$ cat src/rtl/btn_pkg.sv
// Shared types and defaults for the button conditioner.
// Optional release strobes are enabled by defining BTN_RELEASE_PULSE_EN.
package btn_pkg;

  localparam int DEBOUNCE_DEFAULT = 100000;

  typedef enum logic [2:0] {
    ARM       = 3'd0,
    IDLE      = 3'd1,
    PRESS_CHK = 3'd2,
    HELD      = 3'd3,
    REL_CHK   = 3'd4
  } btn_state_t;

endpackage

$ cat src/rtl/btn_debounce_ch.sv
// One button channel: 2-flop synchronizer, saturating run counter and debounce FSM.
// BTN_RELEASE_PULSE_EN adds a one-cycle strobe when a release is confirmed.
module btn_debounce_ch
  import btn_pkg::*;
#(
  parameter int DEBOUNCE_CYCLES = DEBOUNCE_DEFAULT
) (
  input  logic clk,
  input  logic reset,
  input  logic btn,
  output logic level,
  output logic pulse
`ifdef BTN_RELEASE_PULSE_EN
  ,
  output logic rel_pulse
`endif
);

  localparam int CW = $clog2(DEBOUNCE_CYCLES);
  localparam logic [CW-1:0] LAST = CW'(DEBOUNCE_CYCLES - 1);

  logic [1:0]    sync;
  logic          s;
  btn_state_t    state;
  logic [CW-1:0] cnt;
  logic [CW-1:0] cnt_inc;

  assign s       = sync[1];
  assign cnt_inc = (cnt == LAST) ? cnt : cnt + 1'b1;

  // The cycle that enters PRESS_CHK/REL_CHK counts as the first stable sample,
  // so the check states finish when the incremented count reaches LAST.
  always_ff @(posedge clk) begin
    if (reset) begin
      sync      <= '0;
      state     <= ARM;
      cnt       <= '0;
      level     <= 1'b0;
      pulse     <= 1'b0;
`ifdef BTN_RELEASE_PULSE_EN
      rel_pulse <= 1'b0;
`endif
    end else begin
      sync      <= {sync[0], btn};
      pulse     <= 1'b0;
`ifdef BTN_RELEASE_PULSE_EN
      rel_pulse <= 1'b0;
`endif
      case (state)
        ARM: begin
          if (s) begin
            cnt <= '0;
          end else if (cnt == LAST) begin
            state <= IDLE;
            cnt   <= '0;
          end else begin
            cnt <= cnt_inc;
          end
        end
        IDLE: begin
          if (s) begin
            state <= PRESS_CHK;
            cnt   <= '0;
          end
        end
        PRESS_CHK: begin
          if (!s) begin
            state <= IDLE;
            cnt   <= '0;
          end else if (cnt_inc == LAST) begin
            state <= HELD;
            cnt   <= '0;
            level <= 1'b1;
            pulse <= 1'b1;
          end else begin
            cnt <= cnt_inc;
          end
        end
        HELD: begin
          if (!s) begin
            state <= REL_CHK;
            cnt   <= '0;
          end
        end
        REL_CHK: begin
          if (s) begin
            state <= HELD;
            cnt   <= '0;
          end else if (cnt_inc == LAST) begin
            state     <= IDLE;
            cnt       <= '0;
            level     <= 1'b0;
`ifdef BTN_RELEASE_PULSE_EN
            rel_pulse <= 1'b1;
`endif
          end else begin
            cnt <= cnt_inc;
          end
        end
        default: begin
          state <= ARM;
          cnt   <= '0;
        end
      endcase
    end
  end

endmodule

$ cat src/rtl/btn_conditioner.sv
// Two independent debounced button channels (start, react).
// Define BTN_RELEASE_PULSE_EN to expose start_rel_pulse / react_rel_pulse.
module btn_conditioner
  import btn_pkg::*;
#(
  parameter int DEBOUNCE_CYCLES = DEBOUNCE_DEFAULT
) (
  input  logic clk,
  input  logic reset,
  input  logic start_btn,
  input  logic react_btn,
  output logic start_level,
  output logic react_level,
  output logic start_pulse,
  output logic react_pulse
`ifdef BTN_RELEASE_PULSE_EN
  ,
  output logic start_rel_pulse,
  output logic react_rel_pulse
`endif
);

  btn_debounce_ch #(.DEBOUNCE_CYCLES(DEBOUNCE_CYCLES)) u_start (
    .clk       (clk),
    .reset     (reset),
    .btn       (start_btn),
    .level     (start_level),
    .pulse     (start_pulse)
`ifdef BTN_RELEASE_PULSE_EN
    ,
    .rel_pulse (start_rel_pulse)
`endif
  );

  btn_debounce_ch #(.DEBOUNCE_CYCLES(DEBOUNCE_CYCLES)) u_react (
    .clk       (clk),
    .reset     (reset),
    .btn       (react_btn),
    .level     (react_level),
    .pulse     (react_pulse)
`ifdef BTN_RELEASE_PULSE_EN
    ,
    .rel_pulse (react_rel_pulse)
`endif
  );

endmodule

$ cat config.mk
export PLATFORM = asap7
export DESIGN_NAME = btn_conditioner
export DESIGN_NICKNAME = d
export VERILOG_FILES = /design/src/rtl/btn_pkg.sv /design/src/rtl/btn_debounce_ch.sv /design/src/rtl/btn_conditioner.sv
export SDC_FILE = /design/constraint.sdc
export NUM_CORES = 1
export LEC_CHECK = 0
export BUFFER_PORTS_ARGS = -buffer_cell BUFx2_ASAP7_75t_R
export CORE_ASPECT_RATIO = 2
export CORE_MARGIN = 0.75
export CORE_UTILIZATION = 35
export CORNER = BC
export CTS_CLUSTER_SIZE = 40
export DETAILED_ROUTE_END_ITERATION = 10
export GPL_TIMING_DRIVEN = 0
export PLACE_DENSITY_LB_ADDON = 0.1
export SYNTH_ARGS = -nofsm -noshare
export SYNTH_HDL_FRONTEND = slang
export SYNTH_HIERARCHICAL = 1
export SYNTH_MINIMUM_KEEP_SIZE = 0
export SYNTH_SLANG_ARGS = --single-unit
$ cat constraint.sdc
# times in ps, capacitances in fF
create_clock -name clk -period 275 [get_ports clk]
set_input_delay 27.5 -clock clk [delete_from_list [all_inputs] [get_ports clk]]
set_output_delay 27.5 -clock clk [all_outputs]
set_load 2 [all_outputs]
==> tab_implementation.tex, run 1 <==
\begin{tabular}{lr}
\hline
Metric & Value \\
\hline
\multicolumn{2}{l}{\textbf{Status}} \\
\quad Run status & finished, violations left \\
\quad Failing checks & negative setup slack \\
\multicolumn{2}{l}{\textbf{Timing}} \\
\quad Largest clock skew in the final design & 3.28 ps \\
\quad Least setup slack across all paths after layout & -4.17 ps \\
\quad Maximum clock frequency & 3580 MHz \\
\quad Endpoints failing hold & 0 \\
\quad Slew of the pin with the lowest slew margin & 45.4 ps \\
\quad Unrepaired setup endpoints after global routing & true \\
\quad Final setup vio count & 6 \\
\quad Setup TNS & -13.4 ps \\
\quad Worst slew margin relative to its limit & 0.858 \\
\quad Count of pins over their slew limit & 0 \\
\quad Time the worst path needs with I/O delays and setup & 279 ps \\
\quad Share of the clock period used by the worst path after layout & 1.02 \\
\multicolumn{2}{l}{\textbf{Placement}} \\
\quad Count of port buffers added during placement & 7 \\
\quad Global placer's final weighted congestion & 0.598 \\
\quad Hpwl dp & 874 um \\
\multicolumn{2}{l}{\textbf{Synth}} \\
\quad Cell count after synthesis & 404 \\
\quad Post-synth ARST share & 0 \\
\quad Mean post-synth cell area & 0.119 um\^{}2 \\
\quad Portion of the post-synthesis area used by sequential elements & 0.290 \\
\quad Post-synth net total & 408 \\
\quad Synthesis warning total & 34 \\
\quad FF+latch count, synth & 48 \\
\quad Leading register cell type out of synthesis & DFFHQNx1\_ASAP7\_75t\_R \\
\quad Netlist cell types & 41 \\
\quad Area of the mapped netlist & about 48 um\^{}2 \\
\multicolumn{2}{l}{\textbf{Global route}} \\
\quad GRT Residual Overflow & 0 \\
\quad GR Util All Layers & 0.0823 \\
\quad Global-route wire length before repair & roughly 1.8 mm \\
\quad Via count of the first global-routing pass & 3740 \\
\quad Maximum number of pins on one net before global-route repair & 15 \\
\multicolumn{2}{l}{\textbf{Critical path}} \\
\quad Category of the worst setup path launch point & register \\
\quad Delay of the slowest critical-path stage & 46 ps \\
\quad Startpoint of the lowest-slack register-to-register path & u\_start/cnt[4]\$\_SDFFE\_PP0P\_ \\
\quad Max stage delay cell, worst path & DFFHQNx2\_ASAP7\_75t\_R \\
\quad Data arrival time of the critical path & 322 ps \\
\quad Critical Path Most Common Cell & BUFx6f\_ASAP7\_75t\_R \\
\quad Data required time of the worst path & 318 ps \\
\quad Element type at the critical path end & register \\
\quad CP Class & register to register \\
\quad Worst reg2reg setup slack & -4 ps \\
\quad Worst r2r path cells & 10 \\
\quad Crit Reg-Reg Endpoint & u\_start/cnt[2]\$\_SDFFE\_PP0P\_ \\
\quad Largest fanout on the critical path & 5 \\
\quad List of cells traversed by the critical path & OR5x1, BUFx6f, OR4x2, XNOR2x2, AND5x2, NAND2x2, OA211x2, BUFx6f, AO21x1, AO22x2 \\
\multicolumn{2}{l}{\textbf{Floorplan}} \\
\quad Initial cell density of the core & 0.355 \\
\quad Number of ports placed on the die boundary & 8 \\
\quad Width of the die & 9.80 um \\
\quad Site Rows & 61 \\
\quad Area enclosed by the die boundary & 177 um\^{}2 \\
\quad Die span in y & between 15 and 20 um \\
\quad Core box area & about 140 um\^{}2 \\
\multicolumn{2}{l}{\textbf{Detailed routing}} \\
\quad Mean number of vias per cell & between 6 and 7 \\
\quad Iter 0 DRT Violations & 48 \\
\quad Post-DR wirelength/cell & 2.01 um \\
\quad Iteration count of the initial detailed-routing pass & 4 \\
\quad Number of vias after detailed routing & 3957 \\
\quad Wire length after detailed routing & 1.18 mm \\
\quad Number of routed nets with antenna violations & 0 \\
\quad Drc violations & 0 \\
\multicolumn{2}{l}{\textbf{Clocking}} \\
\quad Insertion delay of the later-clocked pin in the worst-skew pair & 45 ps \\
\quad Clock transition at path regs & between 20 and 25 ps \\
\quad CTS tree & built \\
\quad Clock sinks & 48 \\
\quad Number of buffers added by the clock tree synthesis step & 5 \\
\quad Number of levels the H-tree was split into & 2 \\
\quad Root buffer cell & BUFx4\_ASAP7\_75t\_R \\
\quad Max clock buf depth & 2 \\
\multicolumn{2}{l}{\textbf{Power}} \\
\quad Maximum ir drop on the vdd rail & 0.00256 V \\
\quad Final Total Pwr & around 500 uW \\
\quad Power Density & 8620 nW/um\^{}2 \\
\quad Total leakage power & $\sim$0.043 uW \\
\multicolumn{2}{l}{\textbf{Worst hold path}} \\
\quad Class of the worst hold path & input pin to register \\
\quad Hold\_sp & react\_btn \\
\quad Endpoint of the worst hold-timing path & u\_react/sync[0]\$\_SDFF\_PP0\_ \\
\quad Worst hold path cell count & 3 \\
\multicolumn{2}{l}{\textbf{Job}} \\
\quad Count of max-cap constraint violations & 0 \\
\multicolumn{2}{l}{\textbf{Layout}} \\
\quad Total inserted antenna cells & 0 \\
\quad Area delta synth->final & 20.5\% \\
\quad Total Nets Final & 468 \\
\quad Share of post-route cells with drive strength above 1 & 0.409 \\
\quad \# fillers & slightly above 700 \\
\hline
\end{tabular}
==> critical path: cells and delay by family (launching register included) <==
family / cells / cell delay, ps
and+or+nand+nor: 4 / 110
AOI/OAI and AO/OA: 3 / 61
DFF: 1 / 46
buffers and inverters: 2 / 34
xor gates and xnor gates: 1 / 24
==> per-layer routing <==
layer  wire length, um  vias up  track usage  share of wire
M1                   -     1578            -              -
M7                   0        -            0              0
M4                  44       40       0.0123          0.037
M3                 742      192        0.218           0.63
M5                  60        0       0.0391          0.051
M6                   0        0            0              0
M2                 332     2147        0.121           0.28
==> sequential cells by signal, indices dropped and copies added, names as in the netlist, 2 cells and up <==
register and cells:
u_start/cnt 17, u_react/sync 2, u_start/sync 2, u_start/state 3, u_react/state 3, u_react/cnt 17
==> cell usage in the layout (no fill, tap or decap), types with 6 or more instances in the layout <==
master	count
OA211x2_ASAP7_75t_R	10
OR3x1_ASAP7_75t_R	26
OAI21x1_ASAP7_75t_R	12
AND4x1_ASAP7_75t_R	8
OR4x1_ASAP7_75t_R	20
DFFHQNx1_ASAP7_75t_R	37
AND2x2_ASAP7_75t_R	27
AND5x1_ASAP7_75t_R	11
INVx1_ASAP7_75t_R	55
NOR3x1_ASAP7_75t_R	6
BUFx3_ASAP7_75t_R	42
XNOR2x2_ASAP7_75t_R	11
OR5x1_ASAP7_75t_R	8
BUFx2_ASAP7_75t_R	24
NOR2x1_ASAP7_75t_R	16
DFFHQNx2_ASAP7_75t_R	11
AO32x1_ASAP7_75t_R	14
BUFx6f_ASAP7_75t_R	9
AND3x1_ASAP7_75t_R	18
OA21x2_ASAP7_75t_R	16
NAND2x1_ASAP7_75t_R	10
AO21x1_ASAP7_75t_R	22
==> cell type report <==
type	count	area [um^2]	area share
timing repair buffer	55	4.88	0.0840
tap	122	3.56	0.0612
sequential	48	14.2	0.244
multi-input combinational	279	30.2	0.519
inverter	55	2.41	0.0414
buffer	20	1.85	0.0319
clock buffer	8	1.09	0.0188
==> synthesized netlist by cell type (3+ instances only) <==
cell type,count,share of area
OR5x1_ASAP7_75t_R,8,0.019
BUFx2_ASAP7_75t_R,14,0.021
OAI21x1_ASAP7_75t_R,12,0.029
AND2x2_ASAP7_75t_R,27,0.049
AO21x2_ASAP7_75t_R,4,0.0085
OR3x1_ASAP7_75t_R,27,0.049
DFFHQNx1_ASAP7_75t_R,48,0.29
AO32x1_ASAP7_75t_R,14,0.034
AND4x1_ASAP7_75t_R,8,0.017
AND5x1_ASAP7_75t_R,11,0.027
XNOR2x2_ASAP7_75t_R,11,0.037
AO21x1_ASAP7_75t_R,22,0.040
BUFx6f_ASAP7_75t_R,5,0.015
NOR2x1_ASAP7_75t_R,17,0.031
OR2x2_ASAP7_75t_R,5,0.0091
NOR3x1_ASAP7_75t_R,7,0.023
OA211x2_ASAP7_75t_R,10,0.024
BUFx3_ASAP7_75t_R,3,0.0054
OR4x2_ASAP7_75t_R,4,0.0097
OAI22x1_ASAP7_75t_R,3,0.0091
AND3x1_ASAP7_75t_R,19,0.034
OR4x1_ASAP7_75t_R,20,0.042
INVx1_ASAP7_75t_R,55,0.050
AOI21x1_ASAP7_75t_R,5,0.012
NAND2x1_ASAP7_75t_R,11,0.020
OA21x2_ASAP7_75t_R,16,0.034
==> kinds of logic (layout without fill, tap and decap cells) <==
kind of cell              count (synthesis)  count (layout)  synth area share
AOI/OAI and AO/OA                        94              94             0.220
xor gates and xnor gates                 14              14            0.0468
buffers and inverters                    77             138            0.0916
DFF                                      48              48             0.290
and+or+nand+nor                         171             171             0.352
==> report_power, final <==
part           switching (uW)  total, uW  internal (uW)  leakage [uW]
sequential               1.99        267            265       0.00838
combinational            22.8       42.1           19.3        0.0333
clock                    90.0        192            102      0.000924
==> worst max path at each step <==
stage	from	endpoint	cells after the start
global route	u_start/cnt[4]$_SDFFE_PP0P_	u_start/level$_SDFFE_PP0P_	10
floorplan	u_start/cnt[0]$_SDFFE_PP0P_	u_start/cnt[2]$_SDFFE_PP0P_	11
finish	u_start/cnt[4]$_SDFFE_PP0P_	u_start/cnt[2]$_SDFFE_PP0P_	10
detailed placement	u_start/cnt[0]$_SDFFE_PP0P_	u_start/cnt[6]$_SDFFE_PP0P_	11
global placement	u_react/cnt[3]$_SDFFE_PP0P_	u_react/cnt[11]$_SDFFE_PP0P_	8
CTS	u_start/cnt[0]$_SDFFE_PP0P_	u_start/cnt[2]$_SDFFE_PP0P_	11
==> metrics by stage <==
| step | utilization | hold slack [ps] | instances | setup WS [ps] | cell area [um^2] |
|---|---|---|---|---|---|
| after detailed placement | 0.385 | 33.5 | 533 | -23.6 | 52.3 |
| final | 0.427 | 4.17 | 587 | -4.17 | 58.1 |
| after floorplan | - | 22.7 | 404 | -3.29 | 48.3 |
| after global routing | 0.427 | 1.76 | 587 | -8.59 | 58.1 |
| after global placement | 0.385 | 33.2 | 533 | -24.3 | 52.3 |
| after CTS | 0.415 | 2.23 | 570 | -8.17 | 56.4 |
==> timing repair <==
item,4_1_cts,5_1_grt
setup buffers,25,18
hold buffers,3,0
setup endpoints to repair,36,30
pin swaps,22,16
cloned,2,0
hold endpoints to repair,4,0
gates resized for setup,12,8
No activity file was read; power rests on OpenSTA's default activity.
==> inputs of run 2 (changes only) <==
Settings changed: ABC_AREA set to 0, CORE_UTILIZATION 35 to 57.
==> run 2 against run 1 <==
- the run still ends with negative setup slack unresolved
- routed wire length decreased by 11%
- sequential share of layout area grew 0.83 points
- design area fell by 3.2%
- hold slack improved by 1.8 ps
- power decreased by 12%
- first-iteration DRC count is 8.3% higher
- global-route usage increased by 2.8 points
- clock-buffer cell count shrank 2
- highest routed layer unchanged
==> tab_implementation.tex, run 2 (synthesis results as in run 1) <==
\begin{tabular}{lr}
\hline
Metric & Value \\
\hline
\multicolumn{2}{l}{\textbf{Detailed routing}} \\
\quad Post-DR wirelength/cell & 1.90 um \\
\quad Routed length on M2 & approximately 290 um \\
\quad Routed length on M4 & 56 um \\
\quad Number of vias after detailed routing & 4023 \\
\quad Iter 0 DRT Violations & 52 \\
\quad Wire length after detailed routing & 1.05 mm \\
\quad Iteration count of the initial detailed-routing pass & 4 \\
\quad Mean number of vias per cell & 7.30 \\
\quad Drc violations & 0 \\
\quad Highest signal layer in the routed design & M5 \\
\quad Number of routed nets with antenna violations & 0 \\
\quad Routed wl M3 & 647 um \\
\multicolumn{2}{l}{\textbf{Power}} \\
\quad Maximum ir drop on the vdd rail & 0.00284 V \\
\quad Final Total Pwr & 440 uW \\
\quad Power Density & 7830 nW/um\^{}2 \\
\quad Total leakage power & 0.0412 uW \\
\multicolumn{2}{l}{\textbf{Layout}} \\
\quad Share of post-route cells with drive strength above 1 & 0.398 \\
\quad Most frequent cells in the layout & 55 x INVx1\_ASAP7\_75t\_R, 36 x BUFx3\_ASAP7\_75t\_R, 36 x DFFHQNx1\_ASAP7\_75t\_R \\
\quad Area delta synth->final & 16.6\% \\
\quad \# fillers & 460 \\
\quad Largest registers & u\_react/cnt: 17 flops, u\_start/cnt: 17 flops \\
\quad Most common cell after layout, fill and taps aside & INVx1\_ASAP7\_75t\_R \\
\quad Final non-filler cell total & roughly 550 \\
\quad Total inserted antenna cells & 0 \\
\quad Total Nets Final & 462 \\
\multicolumn{2}{l}{\textbf{Worst hold path}} \\
\quad Hold\_sp & reset \\
\quad Worst hold path cell count & 3 \\
\quad Class of the worst hold path & input pin to register \\
\quad Endpoint of the worst hold-timing path & u\_react/sync[1]\$\_SDFF\_PP0\_ \\
\multicolumn{2}{l}{\textbf{Status}} \\
\quad Failing checks & negative setup slack \\
\quad Run status & finished, violations left \\
\multicolumn{2}{l}{\textbf{Timing}} \\
\quad Least setup slack across all paths after layout & -1.33 ps \\
\quad Worst slew margin relative to its limit & 0.817 \\
\quad Share of the clock period used by the worst path after layout & 1.00 \\
\quad Largest clock skew in the final design & $\sim$2.4 ps \\
\quad Maximum clock frequency & between 3000 and 4000 MHz \\
\quad Unrepaired setup endpoints after global routing & true \\
\quad Endpoints failing hold & 0 \\
\quad Setup TNS & -3.84 ps \\
\quad Slew of the pin with the lowest slew margin & 58.6 ps \\
\quad Count of pins over their slew limit & 0 \\
\quad Final setup vio count & 5 \\
\quad Time the worst path needs with I/O delays and setup & 276 ps \\
\multicolumn{2}{l}{\textbf{Job}} \\
\quad Count of max-cap constraint violations & 0 \\
\multicolumn{2}{l}{\textbf{Critical path}} \\
\quad Largest fanout on the critical path & 6 \\
\quad Worst r2r path cells & 10 \\
\quad Crit Reg-Reg Endpoint & u\_start/cnt[13]\$\_SDFFE\_PP0P\_ \\
\quad List of cells traversed by the critical path & OR5x1, BUFx6f, OR4x2, XNOR2x2, AND5x2, NAND2x2, OA211x2, BUFx6f, AO21x1, AO21x2 \\
\quad Critical Path Most Common Cell & BUFx6f\_ASAP7\_75t\_R \\
\quad Max stage delay cell, worst path & DFFHQNx1\_ASAP7\_75t\_R \\
\quad Category of the worst setup path launch point & register \\
\quad Element type at the critical path end & register \\
\quad Data required time of the worst path & 317 ps \\
\quad Worst reg2reg setup slack & -1 ps \\
\quad CP Class & register to register \\
\quad Family with the most delay on the worst path & simple AND/OR/NAND/NOR gates \\
\quad Startpoint of the lowest-slack register-to-register path & u\_start/cnt[3]\$\_SDFFE\_PP0P\_ \\
\quad Data arrival time of the critical path & roughly 320 ps \\
\quad Delay of the slowest critical-path stage & 46 ps \\
\quad Combined buffer and inverter count along the critical path & 2 \\
\multicolumn{2}{l}{\textbf{Global route}} \\
\quad GRT Residual Overflow & 0 \\
\quad GR Util All Layers & 0.111 \\
\quad Via count of the first global-routing pass & about 3800 \\
\quad Global-route wire length before repair & 1.65 mm \\
\quad Maximum number of pins on one net before global-route repair & 14 \\
\multicolumn{2}{l}{\textbf{Floorplan}} \\
\quad Width of the die & 8.01 um \\
\quad Die span in y & about 15 um \\
\quad Initial cell density of the core & 0.587 \\
\quad Area enclosed by the die boundary & 116 um\^{}2 \\
\quad Site Rows & 47 \\
\quad Number of ports placed on the die boundary & 8 \\
\quad Core box area & just over 80 um\^{}2 \\
\multicolumn{2}{l}{\textbf{Clocking}} \\
\quad Clock sinks & between 40 and 50 \\
\quad CTS tree & built \\
\quad Clock transition at path regs & 19 ps \\
\quad Insertion delay of the later-clocked pin in the worst-skew pair & 43 ps \\
\quad Root buffer cell & BUFx4\_ASAP7\_75t\_R \\
\quad Number of levels the H-tree was split into & 2 \\
\quad Number of buffers added by the clock tree synthesis step & 5 \\
\quad Max clock buf depth & 2 \\
\multicolumn{2}{l}{\textbf{Placement}} \\
\quad Count of port buffers added during placement & 7 \\
\quad Placed Instances & 505 \\
\quad Global placer's final weighted congestion & 0.577 \\
\quad Hpwl dp & 776 um \\
\hline
\end{tabular}
==> run 2: changes by cell type in the layout (fill, tap and decap cells not counted), sizes merged <==
| cell | before | now |
|---|---|---|
| BUF | 83 | 75 |
==> run 2: final cells by class <==
cell class,instances,area [um^2],share of cell area
Buffer,22,2.13,0.0378
Clock buffer,6,0.583,0.0104
Inverter,55,2.41,0.0428
Multi-Input combinational cell,279,30.2,0.536
Sequential cell,48,14.2,0.252
Tap cell,94,2.74,0.0487
Timing Repair Buffer,47,4.08,0.0726
==> run 2: worst min-delay path, cell delays in order <==
cell and delay (ps):
BUFx2_ASAP7_75t_R 10, BUFx2_ASAP7_75t_R 16, NOR2x1_ASAP7_75t_R 8
==> run 2: layer usage <==
| layer | vias to the layer above | GRT usage |
|---|---|---|
| M1 | 1564 | - |
| M2 | 2160 | 0.166 |
| M3 | 249 | 0.296 |
| M4 | 50 | 0.0137 |
| M5 | 0 | 0.0466 |
| M6 | 0 | 0 |
| M7 | - | 0 |
==> run 2: what timing repair did <==
item                       4_1_cts  5_1_grt
hold buffers                     3        0
resized for setup               12       10
setup endpoints to repair       31       25
pin swaps                       13       17
hold endpoints to repair         4        0
cloned                           2        0
setup buffers                   25       10
==> run 2: report_power, final <==
group / total, uW / switching (uW) / internal (uW)
logic: 42.8 / 22.6 / 20.1
registers: 268 / 1.84 / 266
clock network: 130 / 81.2 / 48.8
==> run 2: through the flow <==
stage          setup slack [ps]   util  cell area [um^2]  hold WS, ps
3_3_place_gp              -19.4  0.626              51.5         33.2
6_report                  -1.33  0.684              56.3         5.93
2_1_floorplan             -3.29      -              48.3         22.7
3_5_place_dp              -20.4  0.626              51.5         34.2
5_1_grt                   -5.26  0.684              56.3         4.39
4_1_cts                   -4.82  0.669              55.0         4.82
==> run 2: how the worst max path moves through the flow <==
stage / startpoint / endpoint / slack (ps) / depth (start not counted)
3_5_place_dp: u_start/cnt[0]$_SDFFE_PP0P_ / u_start/cnt[13]$_SDFFE_PP0P_ / -20 / 11
4_1_cts: u_start/cnt[0]$_SDFFE_PP0P_ / u_start/cnt[6]$_SDFFE_PP0P_ / -5 / 11
2_1_floorplan: u_start/cnt[0]$_SDFFE_PP0P_ / u_start/cnt[2]$_SDFFE_PP0P_ / -3 / 11
5_1_grt: u_start/cnt[3]$_SDFFE_PP0P_ / u_start/cnt[6]$_SDFFE_PP0P_ / -5 / 10
6_report: u_start/cnt[3]$_SDFFE_PP0P_ / u_start/cnt[13]$_SDFFE_PP0P_ / -1 / 10
3_3_place_gp: u_react/cnt[3]$_SDFFE_PP0P_ / u_react/cnt[11]$_SDFFE_PP0P_ / -19 / 8
==> inputs of run 3 (changes only) <==
Settings changed: ABC_AREA 0 to 1.
==> run 3 against run 2 <==
- the run now ends clean
- non-clock buffer count is 30 lower
- sequential share of layout area is 3.8 points lower
- sequential power is 6% higher
- critical path depth is 3 higher
- sequential cell count stayed put
- via count is 2.5% lower
- combinational power grew to 3.2 times the previous value
- power is 51% higher
- synthesized cell count is 25% higher
- largest cell class unchanged
==> tab_implementation.tex, run 3 <==
\begin{tabular}{lr}
\hline
Metric & Value \\
\hline
\multicolumn{2}{l}{\textbf{Synth}} \\
\quad Cell accounting for the most synthesized area & DFFHQNx1\_ASAP7\_75t\_R \\
\quad Netlist cell types & 32 \\
\quad Most common cell in the synthesized netlist & INVx1\_ASAP7\_75t\_R \\
\quad Area of the mapped netlist & 59.2 um\^{}2 \\
\quad Share of the synthesized area in the top cell type & 0.237 \\
\quad Most area-consuming cells after synthesis & DFFHQNx1\_ASAP7\_75t\_R 24\%, NAND2x1\_ASAP7\_75t\_R 11\%, AOI21x1\_ASAP7\_75t\_R 11\%, OAI21x1\_ASAP7\_75t\_R 9.3\%, NOR2x1\_ASAP7\_75t\_R 7.7\% \\
\quad Post-synth ARST share & 0 \\
\quad Leading cell types by count after synthesis & 79 x INVx1\_ASAP7\_75t\_R, 74 x NAND2x1\_ASAP7\_75t\_R, 54 x AOI21x1\_ASAP7\_75t\_R \\
\quad Post-synth net total & 510 \\
\quad Cell count after synthesis & 506 \\
\quad Leading register cell type out of synthesis & DFFHQNx1\_ASAP7\_75t\_R \\
\quad FF+latch count, synth & 48 \\
\quad Portion of the post-synthesis area used by sequential elements & 0.237 \\
\quad Mean post-synth cell area & between 0.1 and 0.15 um\^{}2 \\
\quad Synthesis warning total & 34 \\
\multicolumn{2}{l}{\textbf{Layout}} \\
\quad Most common cell after layout, fill and taps aside & INVx1\_ASAP7\_75t\_R \\
\quad Share of post-route cells with drive strength above 1 & 0.241 \\
\quad \# fillers & 601 \\
\quad Total inserted antenna cells & 0 \\
\quad Total Nets Final & 538 \\
\quad Area delta synth->final & 11.3\% \\
\quad Largest registers & u\_react/cnt: 17 flops, u\_start/cnt: 17 flops \\
\quad Most frequent cells in the layout & 78 x INVx1\_ASAP7\_75t\_R, 72 x NAND2x1\_ASAP7\_75t\_R, 54 x AOI21x1\_ASAP7\_75t\_R \\
\multicolumn{2}{l}{\textbf{Floorplan}} \\
\quad Core box area & 103 um\^{}2 \\
\quad Site Rows & 53 \\
\quad Initial cell density of the core & 0.576 \\
\quad Area enclosed by the die boundary & roughly 140 um\^{}2 \\
\quad Die span in y & roughly 16 um \\
\quad Width of the die & about 8.7 um \\
\quad Number of ports placed on the die boundary & 8 \\
\multicolumn{2}{l}{\textbf{Global route}} \\
\quad GR Util All Layers & 0.105 \\
\quad Global-route wire length before repair & 1.81 mm \\
\quad Maximum number of pins on one net before global-route repair & 16 \\
\quad GRT Residual Overflow & 0 \\
\quad Via count of the first global-routing pass & 3927 \\
\multicolumn{2}{l}{\textbf{Detailed routing}} \\
\quad Post-DR wirelength/cell & 1.76 um \\
\quad Drc violations & 0 \\
\quad Mean number of vias per cell & 6.12 \\
\quad Routed length on M2 & $\sim$330 um \\
\quad Number of vias after detailed routing & 3923 \\
\quad Iter 0 DRT Violations & 38 \\
\quad Routed length on M4 & between 20 and 25 um \\
\quad Iteration count of the initial detailed-routing pass & 4 \\
\quad Number of routed nets with antenna violations & 0 \\
\quad Wire length after detailed routing & 1.13 mm \\
\quad Routed wl M3 & 753 um \\
\multicolumn{2}{l}{\textbf{Power}} \\
\quad Total leakage power & 0.0419 uW \\
\quad Power Density & 10100 nW/um\^{}2 \\
\quad Maximum ir drop on the vdd rail & 0.00375 V \\
\multicolumn{2}{l}{\textbf{Clocking}} \\
\quad Max clock buf depth & 2 \\
\quad Clock transition at path regs & 24 ps \\
\quad CTS tree & built \\
\quad Root buffer cell & BUFx4\_ASAP7\_75t\_R \\
\quad Number of levels the H-tree was split into & 2 \\
\quad Number of buffers added by the clock tree synthesis step & 5 \\
\quad Clock sinks & 48 \\
\quad Insertion delay of the later-clocked pin in the worst-skew pair & 45 ps \\
\multicolumn{2}{l}{\textbf{Timing}} \\
\quad Time the worst path needs with I/O delays and setup & between 200 and 300 ps \\
\quad Count of pins over their slew limit & 0 \\
\quad Worst slew margin relative to its limit & 0.762 \\
\quad Smallest hold slack & 4.63 ps \\
\quad Endpoints failing hold & 0 \\
\quad Unrepaired setup endpoints after global routing & true \\
\quad Final setup vio count & 0 \\
\quad Slew of the pin with the lowest slew margin & 76.0 ps \\
\quad Share of the clock period used by the worst path after layout & 0.982 \\
\quad Largest clock skew in the final design & 4.56 ps \\
\quad Maximum clock frequency & 3700 MHz \\
\quad Setup TNS & 0 ps \\
\multicolumn{2}{l}{\textbf{Critical path}} \\
\quad Largest fanout on the critical path & 10 \\
\quad Data required time of the worst path & 309 ps \\
\quad CP Class & register to register \\
\quad Category of the worst setup path launch point & register \\
\quad Data arrival time of the critical path & 304 ps \\
\quad Element type at the critical path end & register \\
\multicolumn{2}{l}{\textbf{Job}} \\
\quad Count of max-cap constraint violations & 0 \\
\multicolumn{2}{l}{\textbf{Placement}} \\
\quad Count of port buffers added during placement & 6 \\
\quad Hpwl dp & 925 um \\
\quad Global placer's final weighted congestion & 0.592 \\
\multicolumn{2}{l}{\textbf{Status}} \\
\quad Run status & finished, final reports clean \\
\multicolumn{2}{l}{\textbf{Worst hold path}} \\
\quad Class of the worst hold path & input pin to register \\
\hline
\end{tabular}
run 3: cell types whose count changed after synthesis, sizes merged, moves of 26 or more:
| cell | previous run | this run |
|---|---|---|
| AOI21 | 5 | 54 |
| INV | 55 | 81 |
| NAND2 | 12 | 82 |
| NOR2 | 17 | 60 |
| OAI21 | 12 | 47 |
| OR3 | 29 | 0 |
run 3: cells by family after synthesis:
kind of cell | synth area share
and+or+nand+nor | 0.371
AOI/OAI and AO/OA | 0.231
buffers and inverters | 0.0887
DFF | 0.237
xor gates and xnor gates | 0.0737
run 3: per-layer routing:
| metal | part of all wire | global-route usage |
|---|---|---|
| M4 | 0.021 | 0.0113 |
| M2 | 0.29 | 0.159 |
| M7 | 0 | 0 |
| M3 | 0.67 | 0.295 |
| M6 | 0 | 0 |
| M5 | 0.019 | 0.0233 |
run 3: path summary, 6_finish.rpt:
path	startpoint	to	slack, ps	depth (start not counted)
setup / recovery	u_react/cnt[1]$_SDFFE_PP0P_	u_react/cnt[15]$_SDFFE_PP0P_	5	13
hold / removal	start_btn	u_start/sync[0]$_SDFF_PP0_	5	3
setup reg to reg	u_react/cnt[1]$_SDFFE_PP0P_	u_react/cnt[15]$_SDFFE_PP0P_	5	13
hold reg to reg	u_start/sync[0]$_SDFF_PP0_	u_start/sync[1]$_SDFF_PP0_	32	1
run 3: cell type report:
cell class              count  area, um^2  area share
well taps                 106        3.09      0.0469
multi-input cells         359        40.1       0.609
flip-flops and latches     48        14.1       0.213
clock buffers               8        1.50      0.0228
repair buffers             21        1.82      0.0277
plain buffers              18        1.66      0.0252
inverters                  81        3.60      0.0547
run 3: per-stage QoR:
step | cell area, um^2 | util | cells | setup slack (ps) | total power (uW)
finish | 65.8 | 0.641 | 641 | 4.95 | 665
global route | 65.8 | 0.641 | 641 | -2.60 | 680
CTS | 64.7 | 0.629 | 631 | 1.52 | 663
detailed placement | 62.7 | 0.610 | 618 | -29.4 | 425
global placement | 62.7 | 0.610 | 618 | -27.1 | 424
floorplan | 59.2 | - | 506 | 2.06 | 411
run 3: power by group:
part	internal, uW	switching (uW)
logic	49.8	87.6
registers	274	8.98
clock network	149	95.9
run 3: worst max-delay path: stages, from the launching register on:
cell,delay [ps]
DFFHQNx2_ASAP7_75t_R,52
NOR2x2_ASAP7_75t_R,16
NAND2x2_ASAP7_75t_R,21
NOR2x2_ASAP7_75t_R,24
XOR2x2_ASAP7_75t_R,34
INVx2_ASAP7_75t_R,8
OAI21x1_ASAP7_75t_R,8
INVx1_ASAP7_75t_R,9
NAND2x1_ASAP7_75t_R,10
NOR2x1_ASAP7_75t_R,11
AOI21x1_ASAP7_75t_R,15
BUFx6f_ASAP7_75t_R,20
OAI21x1_ASAP7_75t_R,10
AOI21x1_ASAP7_75t_R,10
run 3: repair_timing:
action,in CTS,in global routing
endpoints found under the setup margin,36,41
setup buffers,2,10
pin swaps,2,8
resized for setup,1,8
hold endpoints to repair,3,0
hold buffers,3,0
